## config.mk

```make
export PLATFORM = asap7
export DESIGN_NAME = toggle_led_sequencer
export DESIGN_NICKNAME = d
export VERILOG_FILES = /design/src/rtl/toggle_led_sequencer.sv
export SDC_FILE = /design/constraint.sdc
export NUM_CORES = 1
export LEC_CHECK = 0
export ABC_AREA = 1
export BUFFER_PORTS_ARGS = -buffer_cell BUFx4_ASAP7_75t_R
export CAP_MARGIN = 10
export CORE_MARGIN = 1.2
export CORE_UTILIZATION = 30
export CORNER = TC
export CTS_BUF_LIST = BUFx8_ASAP7_75t_R
export CTS_CLUSTER_DIAMETER = 40
export DETAILED_ROUTE_END_ITERATION = 7
export GPL_ROUTABILITY_DRIVEN = 0
export PLACE_DENSITY = 0.56
export RECOVER_POWER = 50
export SYNTH_ARGS = -nofsm -noshare
export SYNTH_HDL_FRONTEND = slang
export SYNTH_SLANG_ARGS = --single-unit
```

## constraint.sdc

```tcl
# times in ps, capacitances in fF
create_clock -name i_Clk -period 237 [get_ports i_Clk]
set_input_delay 0 -clock i_Clk [delete_from_list [all_inputs] [get_ports i_Clk]]
set_output_delay 0 -clock i_Clk [all_outputs]
set_load 5 [all_outputs]
```

## src/rtl/toggle_led_sequencer.sv

```systemverilog
// -----------------------------------------------------------------------------
// toggle_led_sequencer
//
// Advances a one-hot LED pattern by one position on every change (either
// polarity) of the upstream toggle signal. In wrap mode the lit LED chases
// 0..N-1 and starts again at 0; in bounce mode it ping-pongs 0..N-1..0. Each
// completed sweep (a wrap, or a full round trip in bounce mode) produces a
// one-cycle pulse and bumps a saturating sweep counter.
//
// Parameters:
//   NUM_OUTPUTS   number of one-hot outputs (2..16)
//   COUNT_WIDTH   width of the saturating sweep counter
//
// Ports:
//   i_Clk          system clock, rising edge
//   i_Reset        synchronous active-high reset
//   i_Enable       run when high; idle with all LEDs off when low
//   i_Toggle       toggle output of the upstream stage
//   i_Bounce       0 = wrap (chaser), 1 = bounce (ping-pong)
//   o_Sel          one-hot LED select, all zeros when idle
//   o_Index        binary index of the lit LED
//   o_Sweep_Done   one-cycle pulse per completed sweep
//   o_Sweep_Count  number of completed sweeps, saturating
// -----------------------------------------------------------------------------
module toggle_led_sequencer #(
  parameter int NUM_OUTPUTS = 4,
  parameter int COUNT_WIDTH = 8,
  localparam int IDX_W = $clog2(NUM_OUTPUTS)
) (
  input  logic                   i_Clk,
  input  logic                   i_Reset,
  input  logic                   i_Enable,
  input  logic                   i_Toggle,
  input  logic                   i_Bounce,
  output logic [NUM_OUTPUTS-1:0] o_Sel,
  output logic [IDX_W-1:0]       o_Index,
  output logic                   o_Sweep_Done,
  output logic [COUNT_WIDTH-1:0] o_Sweep_Count
);

  typedef enum logic [1:0] {
    IDLE     = 2'd0,
    RUN_UP   = 2'd1,
    RUN_DOWN = 2'd2
  } state_t;

  localparam logic [IDX_W-1:0]       LAST      = IDX_W'(NUM_OUTPUTS - 1);
  localparam logic [COUNT_WIDTH-1:0] COUNT_MAX = '1;
  localparam logic [NUM_OUTPUTS-1:0] SEL_ONE   = NUM_OUTPUTS'(1);

  state_t                   state_q, state_d;
  logic [IDX_W-1:0]         idx_q, idx_d;
  logic [NUM_OUTPUTS-1:0]   sel_q, sel_d;
  logic                     done_q, done_d;
  logic [COUNT_WIDTH-1:0]   count_q, count_d;
  logic                     toggle_prev;
  logic                     edge_seen;
  logic                     sweep;

  // Either polarity of the toggle counts as one step.
  assign edge_seen = (i_Toggle != toggle_prev);

  always_comb begin
    // NOTE: every signal written here gets a default first; a path that
    // leaves one unassigned would infer a latch.
    state_d = state_q;
    idx_d   = idx_q;
    done_d  = 1'b0;
    count_d = count_q;
    sweep   = 1'b0;

    if (!i_Enable) begin
      // Disable wins over a coincident toggle edge.
      state_d = IDLE;
      idx_d   = '0;
    end else begin
      unique case (state_q)
        IDLE: begin
          // Entry cycle only lights LED 0; a coincident edge is not consumed.
          state_d = RUN_UP;
          idx_d   = '0;
        end
        RUN_UP, RUN_DOWN: begin
          if (edge_seen) begin
            if (state_q == RUN_DOWN && i_Bounce && idx_q != '0) begin
              idx_d   = idx_q - IDX_W'(1);
              state_d = RUN_DOWN;
              if (idx_q == IDX_W'(1)) begin
                // Back at LED 0: the round trip is complete.
                sweep   = 1'b1;
                state_d = RUN_UP;
              end
            end else begin
              // Upward rule, also used when bounce is dropped while descending.
              state_d = RUN_UP;
              if (idx_q != LAST) begin
                idx_d = idx_q + IDX_W'(1);
              end else if (i_Bounce) begin
                idx_d = LAST - IDX_W'(1);
                // With only two LEDs the turn-around already lands on 0.
                if (LAST == IDX_W'(1)) sweep = 1'b1;
                else                   state_d = RUN_DOWN;
              end else begin
                idx_d = '0;
                sweep = 1'b1;
              end
            end
          end
        end
        default: begin
          state_d = IDLE;
          idx_d   = '0;
        end
      endcase
    end

    if (sweep) begin
      done_d = 1'b1;
      if (count_q != COUNT_MAX) count_d = count_q + COUNT_WIDTH'(1);
    end

    sel_d = (state_d == IDLE) ? '0 : (SEL_ONE << idx_d);
  end

  // NOTE: sequential state uses non-blocking assignments so every register
  // samples the pre-edge values regardless of statement order.
  always_ff @(posedge i_Clk) begin
    // Tracked in every state and through reset, so re-enable never sees a
    // stale edge.
    toggle_prev <= i_Toggle;
    if (i_Reset) begin
      state_q <= IDLE;
      idx_q   <= '0;
      sel_q   <= '0;
      done_q  <= 1'b0;
      count_q <= '0;
    end else begin
      state_q <= state_d;
      idx_q   <= idx_d;
      sel_q   <= sel_d;
      done_q  <= done_d;
      count_q <= count_d;
    end
  end

  assign o_Sel         = sel_q;
  assign o_Index       = idx_q;
  assign o_Sweep_Done  = done_q;
  assign o_Sweep_Count = count_q;

endmodule

```

### Word-level counts from Yosys, hierarchy flattened

Cells that the tools add are included.

* output and inout port bits: 15
* bits in registers: 18
* input port bits: 5
* logic and storage cells: 45

* shift operators: 1
* equal/unequal tests: 6
* reduce and logical (&&, ||, !) cells: 8
* $add $sub $neg: 3
* multiplexer cells: 21

Operators with widths (number)
* 2-bit 2-to-1 mux: 12
* 8-bit by 1-bit adder with 8-bit output, second input constant: 1
* 1-bit 2-to-1 mux: 8
* 8-bit != test, second input constant: 1
* 2-bit by 1-bit equality test with 1-bit output, second input constant: 2
* 2-bit zero test: 2
* 2-bit one-hot mux with 2 select lines: 1
* 2-bit OR reduction: 2
* 1-bit by 2-bit left shift with 4-bit output, first input constant: 1
* 2-bit by 1-bit adder with 2-bit output, second input constant: 1
* 2-bit equality test, second input constant: 1
* 1-bit logical AND: 2
* 2-bit != test, second input constant: 1
* 2-bit AND reduction: 1
* 2-bit nonzero test: 1
* 2-bit by 1-bit subtractor with 2-bit output, second input constant: 1
* 1-bit != test: 1

### Depth between registers and ports, before layout

Gate-level depths: netlist (run 1).

* depth in word-level cells: 9
* mapped depth: 8
* gate-level depth less buffers: 8

### Worst setup path after synthesis (run 1)

No wires, ideal clock.

* path type: register -> register
* from: register count_q[0], in the netlist o_Sweep_Count[0]
* to: register count_q[0], in the netlist o_Sweep_Count[0]
* data required time: 215.8 ps
* cell stages (with the launch flop): 7
* slack: -17.7 ps
* buffers on the path: 0
* library setup time: 21.2 ps
* arrival time: 233.5 ps
* period minus slack after synthesis: 254.7 ps
* cells stage by stage: DFFHQNx1 -> NOR3x2 -> NAND2x1 -> NOR3x2 -> NOR2x2 -> NAND2x1 -> AOI21x1

* longest elaborated chain between the ends: 2

RTL lines
* from (decl): RTL line 55 `logic [COUNT_WIDTH-1:0] count_q, count_d;`
* from (signal assigned): RTL line 142 `count_q <= count_d;`
* branches (longest 2 deep; another with 8-bit by 1-bit adder with 8-bit output)

Several ways; the timed one is not identified.
A chain may end at the register's enable or synchronous reset.

### Worst setup path in the final report (run 1)

* from: register state_q[1]
* to: register count_q[4], in the netlist o_Sweep_Count[4]

* longest elaborated chain between the ends: 8

RTL lines
* from (decl): RTL line 51 `state_t state_q, state_d;`
* from (signal assigned): RTL line 138 `state_q <= state_d;`
* 2-bit equality test: RTL line 77, 85
* 1-bit logical AND (2 in series): RTL line 85 `if (state_q == RUN_DOWN && i_Bounce && idx_q != '0) begin`
* 1-bit 2-to-1 mux: RTL line 85
* 1-bit 2-to-1 mux: RTL line 84 `if (edge_seen) begin`
* 1-bit 2-to-1 mux *: RTL line 77 `unique case (state_q)`
* 1-bit 2-to-1 mux *: RTL line 72 `if (!i_Enable) begin`
* 2-bit AND reduction (no line) *

Mark *: on every way between the ends. The rest lies on a longest branch, timed or not.

==> summary.txt, run 1 <==
Outcome
  • Run status: complete, no violations

Floorplanning
  • Core ar.: 50.0 um2
  • Die Width: 9.60 um
  • Die height: 9.60 um
  • Die footprint: 92.2 um2
  • I/O pin total: 20
  • Starting density of the core: 0.311
  • Row Count: 26

STA
  • Worst relative slew slack: 0.807
  • Worst hold slack: 1.21 ps
  • Worst setup margin: 10.5 ps
  • Fin. Hold Viols: 0
  • FMAX: 4420 MHz
  • Final Critical Period: 226 ps
  • Final period utilization: 0.956
  • Final setup TNS: 0 ps
  • Max-slew violation count: 0
  • Clock skew: 1.80 ps
  • Final setup violation count: 0
  • Worst slew pin tran: 61.7 ps
  • RSZ-0062 raised after global routing: false

Synthesis
  • Synth Warn #: 1
  • Post-synth cell types: 24
  • Register area share after synthesis: 0.337
  • Synth top area share: 0.337
  • Yosys top cell by area: DFFHQNx1
  • Post-Syn Area: 15.6 um2
  • Mapped Cells: 119
  • Ranking of synthesized cells by area: DFFHQNx1 (34%), NAND2x1 (11%), AOI21x1 (8.2%), OAI21x1 (7.5%), XOR2x2 (7.2%)
  • Post-Syn Nets: 124
  • Mapped Avg Cell Area: 0.131 um2
  • Synth Register Bits: 18

Critical path
  • Worst Path Required: 276 ps
  • Worst path max stage delay: 72 ps
  • Crit end category: flop
  • Slowest-stage cell, CP: DFFHQNx1
  • Crit path kind: flop to flop
  • Crit start category: flop
  • R2r setup slk: 11 ps
  • Crit path DAT: 265 ps
  • Crit Path Max Fanout: 8
  • Crit-path cells: NAND2x1 > AOI21x1 > NAND3x2 > NOR2x2 > NAND2x1 > AOI21x1

Worst hold path
  • Worst hold path type: input port to flop

Cells and area
  • Area delta synth->final: 33.0%
  • Area of the multi-input gates: 9.03 um2
  • Share of cells above drive strength 1: 0.361
  • Register area: 5.26 um2
  • Fill cell count: 262
  • Fin cells: 207
  • NumNets Final: 161
  • Number of diodes: 0

CTS
  • Cts repair resizes: 0
  • Clock buffers created by TritonCTS: 3
  • Htree depth: 1
  • Clock sink total: 18
  • Clock transition at the registers of the reported paths: 15 ps
  • Post-CTS Setup Repair Bufs: 0
  • Root Buffer: BUFx8
  • CTS tree: built
  • CTS Hold Buffers Added: 6
  • CTS Buffer Depth: 2
  • Worst-Skew Late Latency: 45 ps

Global routing
  • Global-route wire length before repair: 456 um
  • Grt ovf: 0
  • Gr usage total: 0.0396
  • Number of global-route vias before repair: 1065
  • Largest net degree at the start of global routing: 11

Power and ir drop
  • Lkg Pwr: 19.6 nW
  • Worst vdd ir: 2450 uV
  • PwrDens: 8880 nW/um2

Flow run
  • Maximum Capacitance Violations: 0

Routing
  • Vias: 980
  • DR pass1 iterations: 3
  • M2 WL: 106 um
  • Average wire per standard cell: 1.24 um
  • Residual DRC: 0
  • Vias per cell: 4.73
  • Routed length on M4: 19 um
  • WL M3: 125 um
  • Antenna Violating Nets Remaining: 0
  • DRT iter0 DRCs: 2
  • Top Metal Used: M5
  • WL final: 256 um

Place
  • Dpl ws: 7.35 ps
  • IO Port Bufs: 19
  • Hpwl dp: 204 um
  • Placed insts: 197
cells in the mapped netlist (all sizes together):
| cell type | instances |
|---|---|
| AND2 | 1 |
| AND3 | 2 |
| AOI21 | 11 |
| AOI211 | 1 |
| BUF | 2 |
| DFFHQN | 18 |
| INV | 24 |
| NAND2 | 21 |
| NAND3 | 4 |
| NOR2 | 11 |
| NOR3 | 3 |
| OA21 | 1 |
| OA211 | 1 |
| OAI21 | 10 |
| OAI22 | 1 |
| XNOR2 | 1 |
| XOR2 | 7 |
cell families (layout without fill, tap and decap cells):
kind of cell	Yosys count	after routing	synth area share
AND/OR/NAND/NOR	42	42	0.302
buffers and inverters	26	62	0.0862
AO/OA/AOI/OAI	25	25	0.192
flip-flops	18	18	0.337
XOR/XNOR	8	8	0.0825
cell type report:
type                    instances  share of cell area
well taps                      52              0.0733
multi-input cells              75               0.436
clock inverters                 1             0.00211
inverters                      24              0.0529
flip-flops and latches         18               0.254
clock buffers                   3              0.0254
repair buffers                 34               0.156
flip-flops by register name, summed over array words and instances, names as in the netlist:
signal,cells
o_Index,2
o_Sweep_Count,8
o_Sel,4
o_Sweep_Done,1
toggle_prev,1
state_q,2
routing by layer:
metal | track usage | up-vias
M4 | 0.0213 | 11
M1 | - | 436
M7 | 0 | -
M6 | 0 | 0
M3 | 0.0798 | 29
M2 | 0.0802 | 504
M5 | 0.0109 | 0
power breakdown:
group          switching [mW]  internal, mW  total (mW)
combinational         0.00976       0.00786      0.0176
clock                  0.0303        0.0439      0.0741
sequential           0.000758        0.0911      0.0919
total                  0.0408         0.143       0.184
placed cells by master, fill, tap and decap left out, drive strengths merged:
cell and count:
OA21 1, NOR3 3, OA211 1, OAI22 1, NAND2 21, AOI21 11
XOR2 7, NOR2 11, AND3 2, BUF 37, DFFHQN 18, AOI211 1
XNOR2 1, INV 25, NAND3 4, AND2 1, OAI21 10
metrics by stage:
step	power [mW]	utilization	instance area [um2]
after floorplan	0.106	-	15.6
after CTS	0.185	0.414	20.7
after global routing	0.189	0.413	20.7
after global placement	0.111	0.394	19.7
final	0.184	0.413	20.7
after detailed placement	0.111	0.394	19.7
critical path: cells and delay by family, from the launching register on:
kind	cells	cell delay (ps)
and+or+nand+nor	4	106
AOI/OAI and AO/OA	2	40
DFF	1	72
final timing paths:
| path | start | end | cells past startpoint |
|---|---|---|---|
| setup / recovery | state_q[1] | o_Sweep_Count[4] | 6 |
| hold / removal | i_Toggle | toggle_prev | 3 |
| setup reg to reg | state_q[1] | o_Sweep_Count[4] | 6 |
| hold reg to reg | o_Sweep_Count[7] | o_Sweep_Count[7] | 1 |
No activity file was read; power rests on OpenSTA's default activity.
==> run 2: changes to the inputs <==
--- a/config.mk
+++ b/config.mk
@@ -9,14 +9,15 @@
 export BUFFER_PORTS_ARGS = -buffer_cell BUFx4_ASAP7_75t_R
 export CAP_MARGIN = 10
 export CORE_MARGIN = 1.2
-export CORE_UTILIZATION = 30
+export CORE_UTILIZATION = 52
 export CORNER = TC
 export CTS_BUF_LIST = BUFx8_ASAP7_75t_R
 export CTS_CLUSTER_DIAMETER = 40
 export DETAILED_ROUTE_END_ITERATION = 7
 export GPL_ROUTABILITY_DRIVEN = 0
-export PLACE_DENSITY = 0.56
+export PLACE_DENSITY = 0.84
 export RECOVER_POWER = 50
+export SLEW_MARGIN = 20
 export SYNTH_ARGS = -nofsm -noshare
 export SYNTH_HDL_FRONTEND = slang
 export SYNTH_SLANG_ARGS = --single-unit
==> run 2 against run 1 <==
Core utilization rose by 33 points. Clock power up 17%. Register-to-register slack worse by 4 ps. Count of clock-buffer cells in the layout increased by 1. Global-route usage up 1.8 points. Sequential power hardly changed. Critical endpoint is now o_Sweep_Count[3]. Largest power group unchanged. Highest routed layer unchanged.
==> summary.txt, run 2 (synthesized netlist as in run 1, its figures left out) <==
STA
  • Max-slew violation count: 0 (unchanged)
  • Worst relative slew slack: 0.807 (about the same)
  • Fin. Hold Viols: 0 (unchanged)
  • Worst slew pin tran: 61.8 ps (+0.0514 ps)
  • RSZ-0062 raised after global routing: true
  • Final setup violation count: 0 (unchanged)
  • Final Critical Period: 230 ps (+3.82 ps)
  • FMAX: 4340 MHz (-1.7%)
  • Clock skew: 1.25 ps (-0.555 ps)
  • Final period utilization: 0.972 (+0.0161)
  • Worst hold slack: 2.89 ps (+1.68 ps)

Cells and area
  • NumNets Final: 162 (+0.62%)
  • Area of the multi-input gates: 9.03 um2 (unchanged)
  • Fin cells: 194 (-6.3%)
  • Fill cell count: 147 (-44%)
  • Share of cells above drive strength 1: 0.372 (+0.0105)
  • Util after Layout: 0.739 (+0.325)
  • Number of diodes: 0 (unchanged)
  • Register area: 5.26 um2 (unchanged)
  • Post-route cell area: 20.5 um2 (-1.1%)
  • Area delta synth->final: 31.6%
  • Commonest non-fill, non-tap cell in the layout: INVx1
  • Largest register FFs: 8 (unchanged)
  • Most frequent cells in the layout: INVx1 (23), NAND2x1 (19), BUFx4 (19), DFFHQNx1 (17), AOI21x1 (11)

CTS
  • CTS Buffer Depth: 2 (unchanged)
  • Root Buffer: BUFx8
  • Clock sink total: 18 (unchanged)
  • Clock buffers created by TritonCTS: 3 (unchanged)
  • Clock transition at the registers of the reported paths: 14 ps (about the same)
  • Htree depth: 1 (unchanged)
  • CTS tree: built
  • Worst-Skew Late Latency: 44 ps (about the same)

Critical path
  • Crit-path cells: INVx4 > NAND2x2 > AOI21x1 > NAND3x2 > BUFx4f > OAI21x1 > AOI21x1
  • Crit path DAT: 262 ps (-3 ps)
  • R2r setup slk: 7 ps (-4 ps)
  • Worst path max stage delay: 72 ps (about the same)
  • Crit path top cell by count: AOI21x1
  • Crit Path Max Fanout: 8 (unchanged)
  • Crit path kind: flop to flop
  • Slowest-stage cell, CP: DFFHQNx1
  • Crit start category: flop
  • Worst Path Required: 269 ps (-7 ps)
  • Crit end category: flop

Power and ir drop
  • Lkg Pwr: 19.9 nW (+1.3%)
  • Worst vdd ir: 6700 uV (+170%)
  • PwrDens: 9590 nW/um2 (+8.0%)
  • Final Power: 0.196 mW (+6.9%)

Flow run
  • Maximum Capacitance Violations: 0 (unchanged)

Worst hold path
  • Worst hold path type: input port to flop

Routing
  • Antenna Violating Nets Remaining: 0 (unchanged)
  • Vias per cell: 5.42 (+14%)
  • WL final: 264 um (+3.1%)
  • Residual DRC: 0 (unchanged)
  • Routed length on M4: 18 um (-5.3%)
  • Average wire per standard cell: 1.36 um (+10%)
  • DR pass1 iterations: 3 (unchanged)
  • DRT iter0 DRCs: 19 (+17)
  • M2 WL: 95 um (-10%)
  • Top Metal Used: M5
  • Vias: 1051 (+7.2%)
  • WL M3: 136 um (+8.8%)

Floorplanning
  • Row Count: 19 (-27%)
  • Starting density of the core: 0.562 (+0.251)
  • Core ar.: 27.7 um2 (-45%)
  • Die height: 7.87 um (-18%)
  • Die footprint: 61.9 um2 (-33%)
  • I/O pin total: 20 (unchanged)
  • Die Width: 7.87 um (-18%)

Global routing
  • Grt ovf: 0 (unchanged)
  • Number of global-route vias before repair: 1003 (-5.8%)
  • Largest net degree at the start of global routing: 11 (unchanged)
  • Gr usage total: 0.0579 (+0.0183)
  • Global-route wire length before repair: 442 um (-3.1%)

Place
  • Placed insts: 182 (-7.6%)
  • Hpwl dp: 205 um (+0.59%)
  • Placed cell area: 19.1 um2 (-2.8%)
  • IO Port Bufs: 19 (unchanged)

Outcome
  • Run status: complete, no violations
==> run 2: through the flow <==
step / TNS, ps / worst slack (ps)
after floorplan: -51.4 / -6.58
after global placement: 0 / 5.85
after detailed placement: -3.91 / -2.96
after CTS: 0 / 2.36
after global routing: -1.06 / -0.952
final: 0 / 6.71
==> run 2: repair_timing <==
item | in CTS | in global routing
hold buffers | 6 | 0
setup endpoints to repair | 1 | 7
setup buffers | 1 | 1
gates resized for setup | 0 | 1
pin swaps | 0 | 2
gates cloned | 0 | 0
endpoints found under the hold margin | 11 | 0
==> run 2: area by class of cell <==
| type | instances | area share |
|---|---|---|
| Multi-Input combinational cell | 75 | 0.441 |
| Sequential cell | 18 | 0.257 |
| Timing Repair Buffer | 35 | 0.160 |
| Tap cell | 38 | 0.0541 |
| Inverter | 24 | 0.0534 |
| Clock buffer | 4 | 0.0342 |
==> run 2: worst paths after layout <==
check,startpoint,to,cells past startpoint
max,state_q[1],o_Sweep_Count[3],7
min,i_Toggle,toggle_prev,3
max reg2reg,state_q[1],o_Sweep_Count[3],7
min reg2reg,o_Sweep_Count[7],o_Sweep_Count[7],1
==> run 2: power by group <==
part / internal [mW] / switching [mW] / total, mW / leakage [nW]
registers: 0.0912 / 0.000750 / 0.0919 / 4.02
logic: 0.00796 / 0.00991 / 0.0179 / 14.9
clock network: 0.0571 / 0.0294 / 0.0865 / 0.955
==> run 2: critical path: cells and delay by family (launching register included) <==
family	cells	cell delay, ps
compound gates	3	56
buf+inv	2	46
flops	1	72
simple gates	2	43
==> run 2: layer usage <==
layer,track usage,vias up
M1,-,438
M2,0.128,556
M3,0.117,43
M4,0.0138,14
M5,0.0233,0
M6,0,0
M7,0,-
==> run 3: changes to the inputs <==
--- a/config.mk
+++ b/config.mk
@@ -15,6 +15,7 @@
 export CTS_CLUSTER_DIAMETER = 40
 export DETAILED_ROUTE_END_ITERATION = 7
 export GPL_ROUTABILITY_DRIVEN = 0
+export HOLD_SLACK_MARGIN = 10.0
 export PLACE_DENSITY = 0.84
 export RECOVER_POWER = 50
 export SLEW_MARGIN = 20
==> run 3 against run 2 <==
Count of clock-buffer cells in the layout unchanged. Largest power group unchanged. Clock skew down 0.23 ps. First-iteration DRC count down 68%. Largest cell class unchanged. Final area up 0.36%. Cell count up 0.52%. Core utilization up 0.26 points. Sequential power about the same. Maximum frequency down 0.51%. Total power about the same. Via count up 0.76%.
==> summary.txt, run 3 (synthesized netlist as in run 1, its figures left out) <==
Critical path
  • Worst path max stage delay: 72 ps (about the same)
  • R2r setup slk: 6 ps (about the same)
  • Worst Reg-to-Reg Cells: 7 (unchanged)
  • Crit start category: flop
  • Critical R2R Capture: o_Sweep_Count[3]
  • Worst Path Required: 268 ps (about the same)
  • Crit path kind: flop to flop
  • Crit path DAT: 262 ps (about the same)
  • Crit Path Max Fanout: 8 (unchanged)
  • Crit end category: flop
  • Slowest-stage cell, CP: DFFHQNx1
  • Crit path top cell by count: AOI21x1
  • Crit-path cells: INVx4 > NAND2x2 > AOI21x1 > NAND3x2 > BUFx4f > OAI21x1 > AOI21x1
  • FF-to-FF Start: state_q[1]

Cells and area
  • Share of cells above drive strength 1: 0.376 (+0.00400)
  • Number of diodes: 0 (unchanged)
  • Most frequent cells in the layout: INVx1 (23), NAND2x1 (19), BUFx4 (19), DFFHQNx1 (17), AOI21x1 (11)
  • NumNets Final: 163 (+0.62%)
  • Area delta synth->final: 32.1%
  • Largest register FFs: 8 (unchanged)
  • Commonest non-fill, non-tap cell in the layout: INVx1

Floorplanning
  • I/O pin total: 20 (unchanged)
  • Die footprint: 61.9 um2 (unchanged)
  • Core ar.: 27.7 um2 (unchanged)
  • Die height: 7.87 um (unchanged)
  • Die Width: 7.87 um (unchanged)
  • Starting density of the core: 0.562 (unchanged)
  • Row Count: 19 (unchanged)

Global routing
  • Largest net degree at the start of global routing: 11 (unchanged)
  • Gr usage total: 0.0583 (+0.000365)
  • Grt ovf: 0 (unchanged)
  • Number of global-route vias before repair: 1026 (+2.3%)
  • Global-route wire length before repair: 447 um (+1.1%)

Worst hold path
  • Worst hold stages: 4 (+1)
  • Hold Startpoint: i_Reset
  • Hold Path Sink: state_q[1]
  • Worst hold path type: input port to flop

Power and ir drop
  • Lkg Pwr: 19.9 nW (+0.34%)
  • PwrDens: 9560 nW/um2 (-0.32%)
  • Worst vdd ir: 6680 uV (-0.26%)
  • Final Power: 0.196 mW (about the same)

CTS
  • CTS tree: built
  • Worst-Skew Late Latency: 44 ps (about the same)
  • Root Buffer: BUFx8
  • Clock buffers created by TritonCTS: 3 (unchanged)
  • Clock transition at the registers of the reported paths: 14 ps (about the same)
  • CTS Buffer Depth: 2 (unchanged)
  • Clock sink total: 18 (unchanged)
  • Htree depth: 1 (unchanged)

STA
  • Final setup TNS: 0 ps (unchanged)
  • Final setup violation count: 0 (unchanged)
  • Fin. Hold Viols: 0 (unchanged)
  • Worst slew pin tran: 62.0 ps (+0.250 ps)
  • Final period utilization: 0.977 (+0.00496)
  • Max-slew violation count: 0 (unchanged)
  • Clock skew: 1.02 ps (-0.231 ps)
  • FMAX: 4320 MHz (-0.51%)
  • RSZ-0062 raised after global routing: true
  • Worst relative slew slack: 0.806 (about the same)
  • Final Critical Period: 231 ps (+1.18 ps)

Routing
  • Antenna Violating Nets Remaining: 0 (unchanged)
  • Vias: 1059 (+0.76%)
  • WL final: 265 um (+0.38%)
  • DRT iter0 DRCs: 6 (-13)
  • Average wire per standard cell: 1.36 um (-0.14%)
  • DR pass1 iterations: 2 (-1)
  • Vias per cell: 5.43 (+0.24%)
  • Residual DRC: 0 (unchanged)

Flow run
  • Maximum Capacitance Violations: 0 (unchanged)

Place
  • IO Port Bufs: 19 (unchanged)
  • Hpwl dp: 205 um (unchanged)

Outcome
  • Run status: complete, no violations
-- run 3: how the worst max path moves through the flow --
stage | from | to | slack (ps) | cells past startpoint
final | state_q[1] | o_Sweep_Count[3] | 6 | 7
after global routing | state_q[1] | o_Sweep_Count[3] | -1 | 7
after CTS | state_q[1] | o_Sweep_Count[3] | 1 | 6
after detailed placement | state_q[1] | o_Sweep_Count[3] | -3 | 6
after global placement | state_q[1] | o_Sweep_Count[4] | 6 | 6
after floorplan | state_q[1] | o_Sweep_Count[1] | -7 | 7
-- run 3: final cells by class --
type,instances,area [um2]
clock buffer,4,0.700
fill,148,7.16
inverter,24,1.09
multi-input combinational,75,9.03
sequential,18,5.26
tap,38,1.11
timing repair buffer,36,3.35
-- run 3: power breakdown --
part / switching (mW) / internal (mW) / total (mW)
clock network: 0.0292 / 0.0571 / 0.0863
logic: 0.00996 / 0.00817 / 0.0181
registers: 0.000762 / 0.0912 / 0.0919
-- run 3: worst max-delay path: cells and delay by family (launching register included) --
kind | cells | cell delay, ps
compound gates | 3 | 56
buf+inv | 2 | 46
flops | 1 | 72
simple gates | 2 | 43
-- run 3: routing by layer --
layer	global-route usage	wire length, um	vias to the layer above
M1	-	-	440
M2	0.125	99	553
M3	0.121	135	52
M4	0.0131	16	14
M5	0.0233	12	0
M6	0	0	0
M7	0	0	-
-- run 3: repair_timing --
action | 4_1_cts | 5_1_grt
pin swaps | 0 | 2
hold endpoints to repair | 12 | 0
gates resized for setup | 0 | 1
hold buffers | 7 | 0
setup buffers | 1 | 1
cloned | 0 | 0
setup endpoints to repair | 1 | 7
-- run 3: through the flow --
step	instances	instance area [um2]	hold WS (ps)	worst slack (ps)	utilization
3_3_place_gp	182	19.1	15.7	5.85	0.691
5_1_grt	195	20.5	18.7	-1.38	0.742
4_1_cts	194	20.4	16.6	0.990	0.738
3_5_place_dp	182	19.1	16.0	-2.96	0.691
6_report	195	20.5	16.9	5.53	0.742
2_1_floorplan	119	15.6	-10.6	-6.58	-
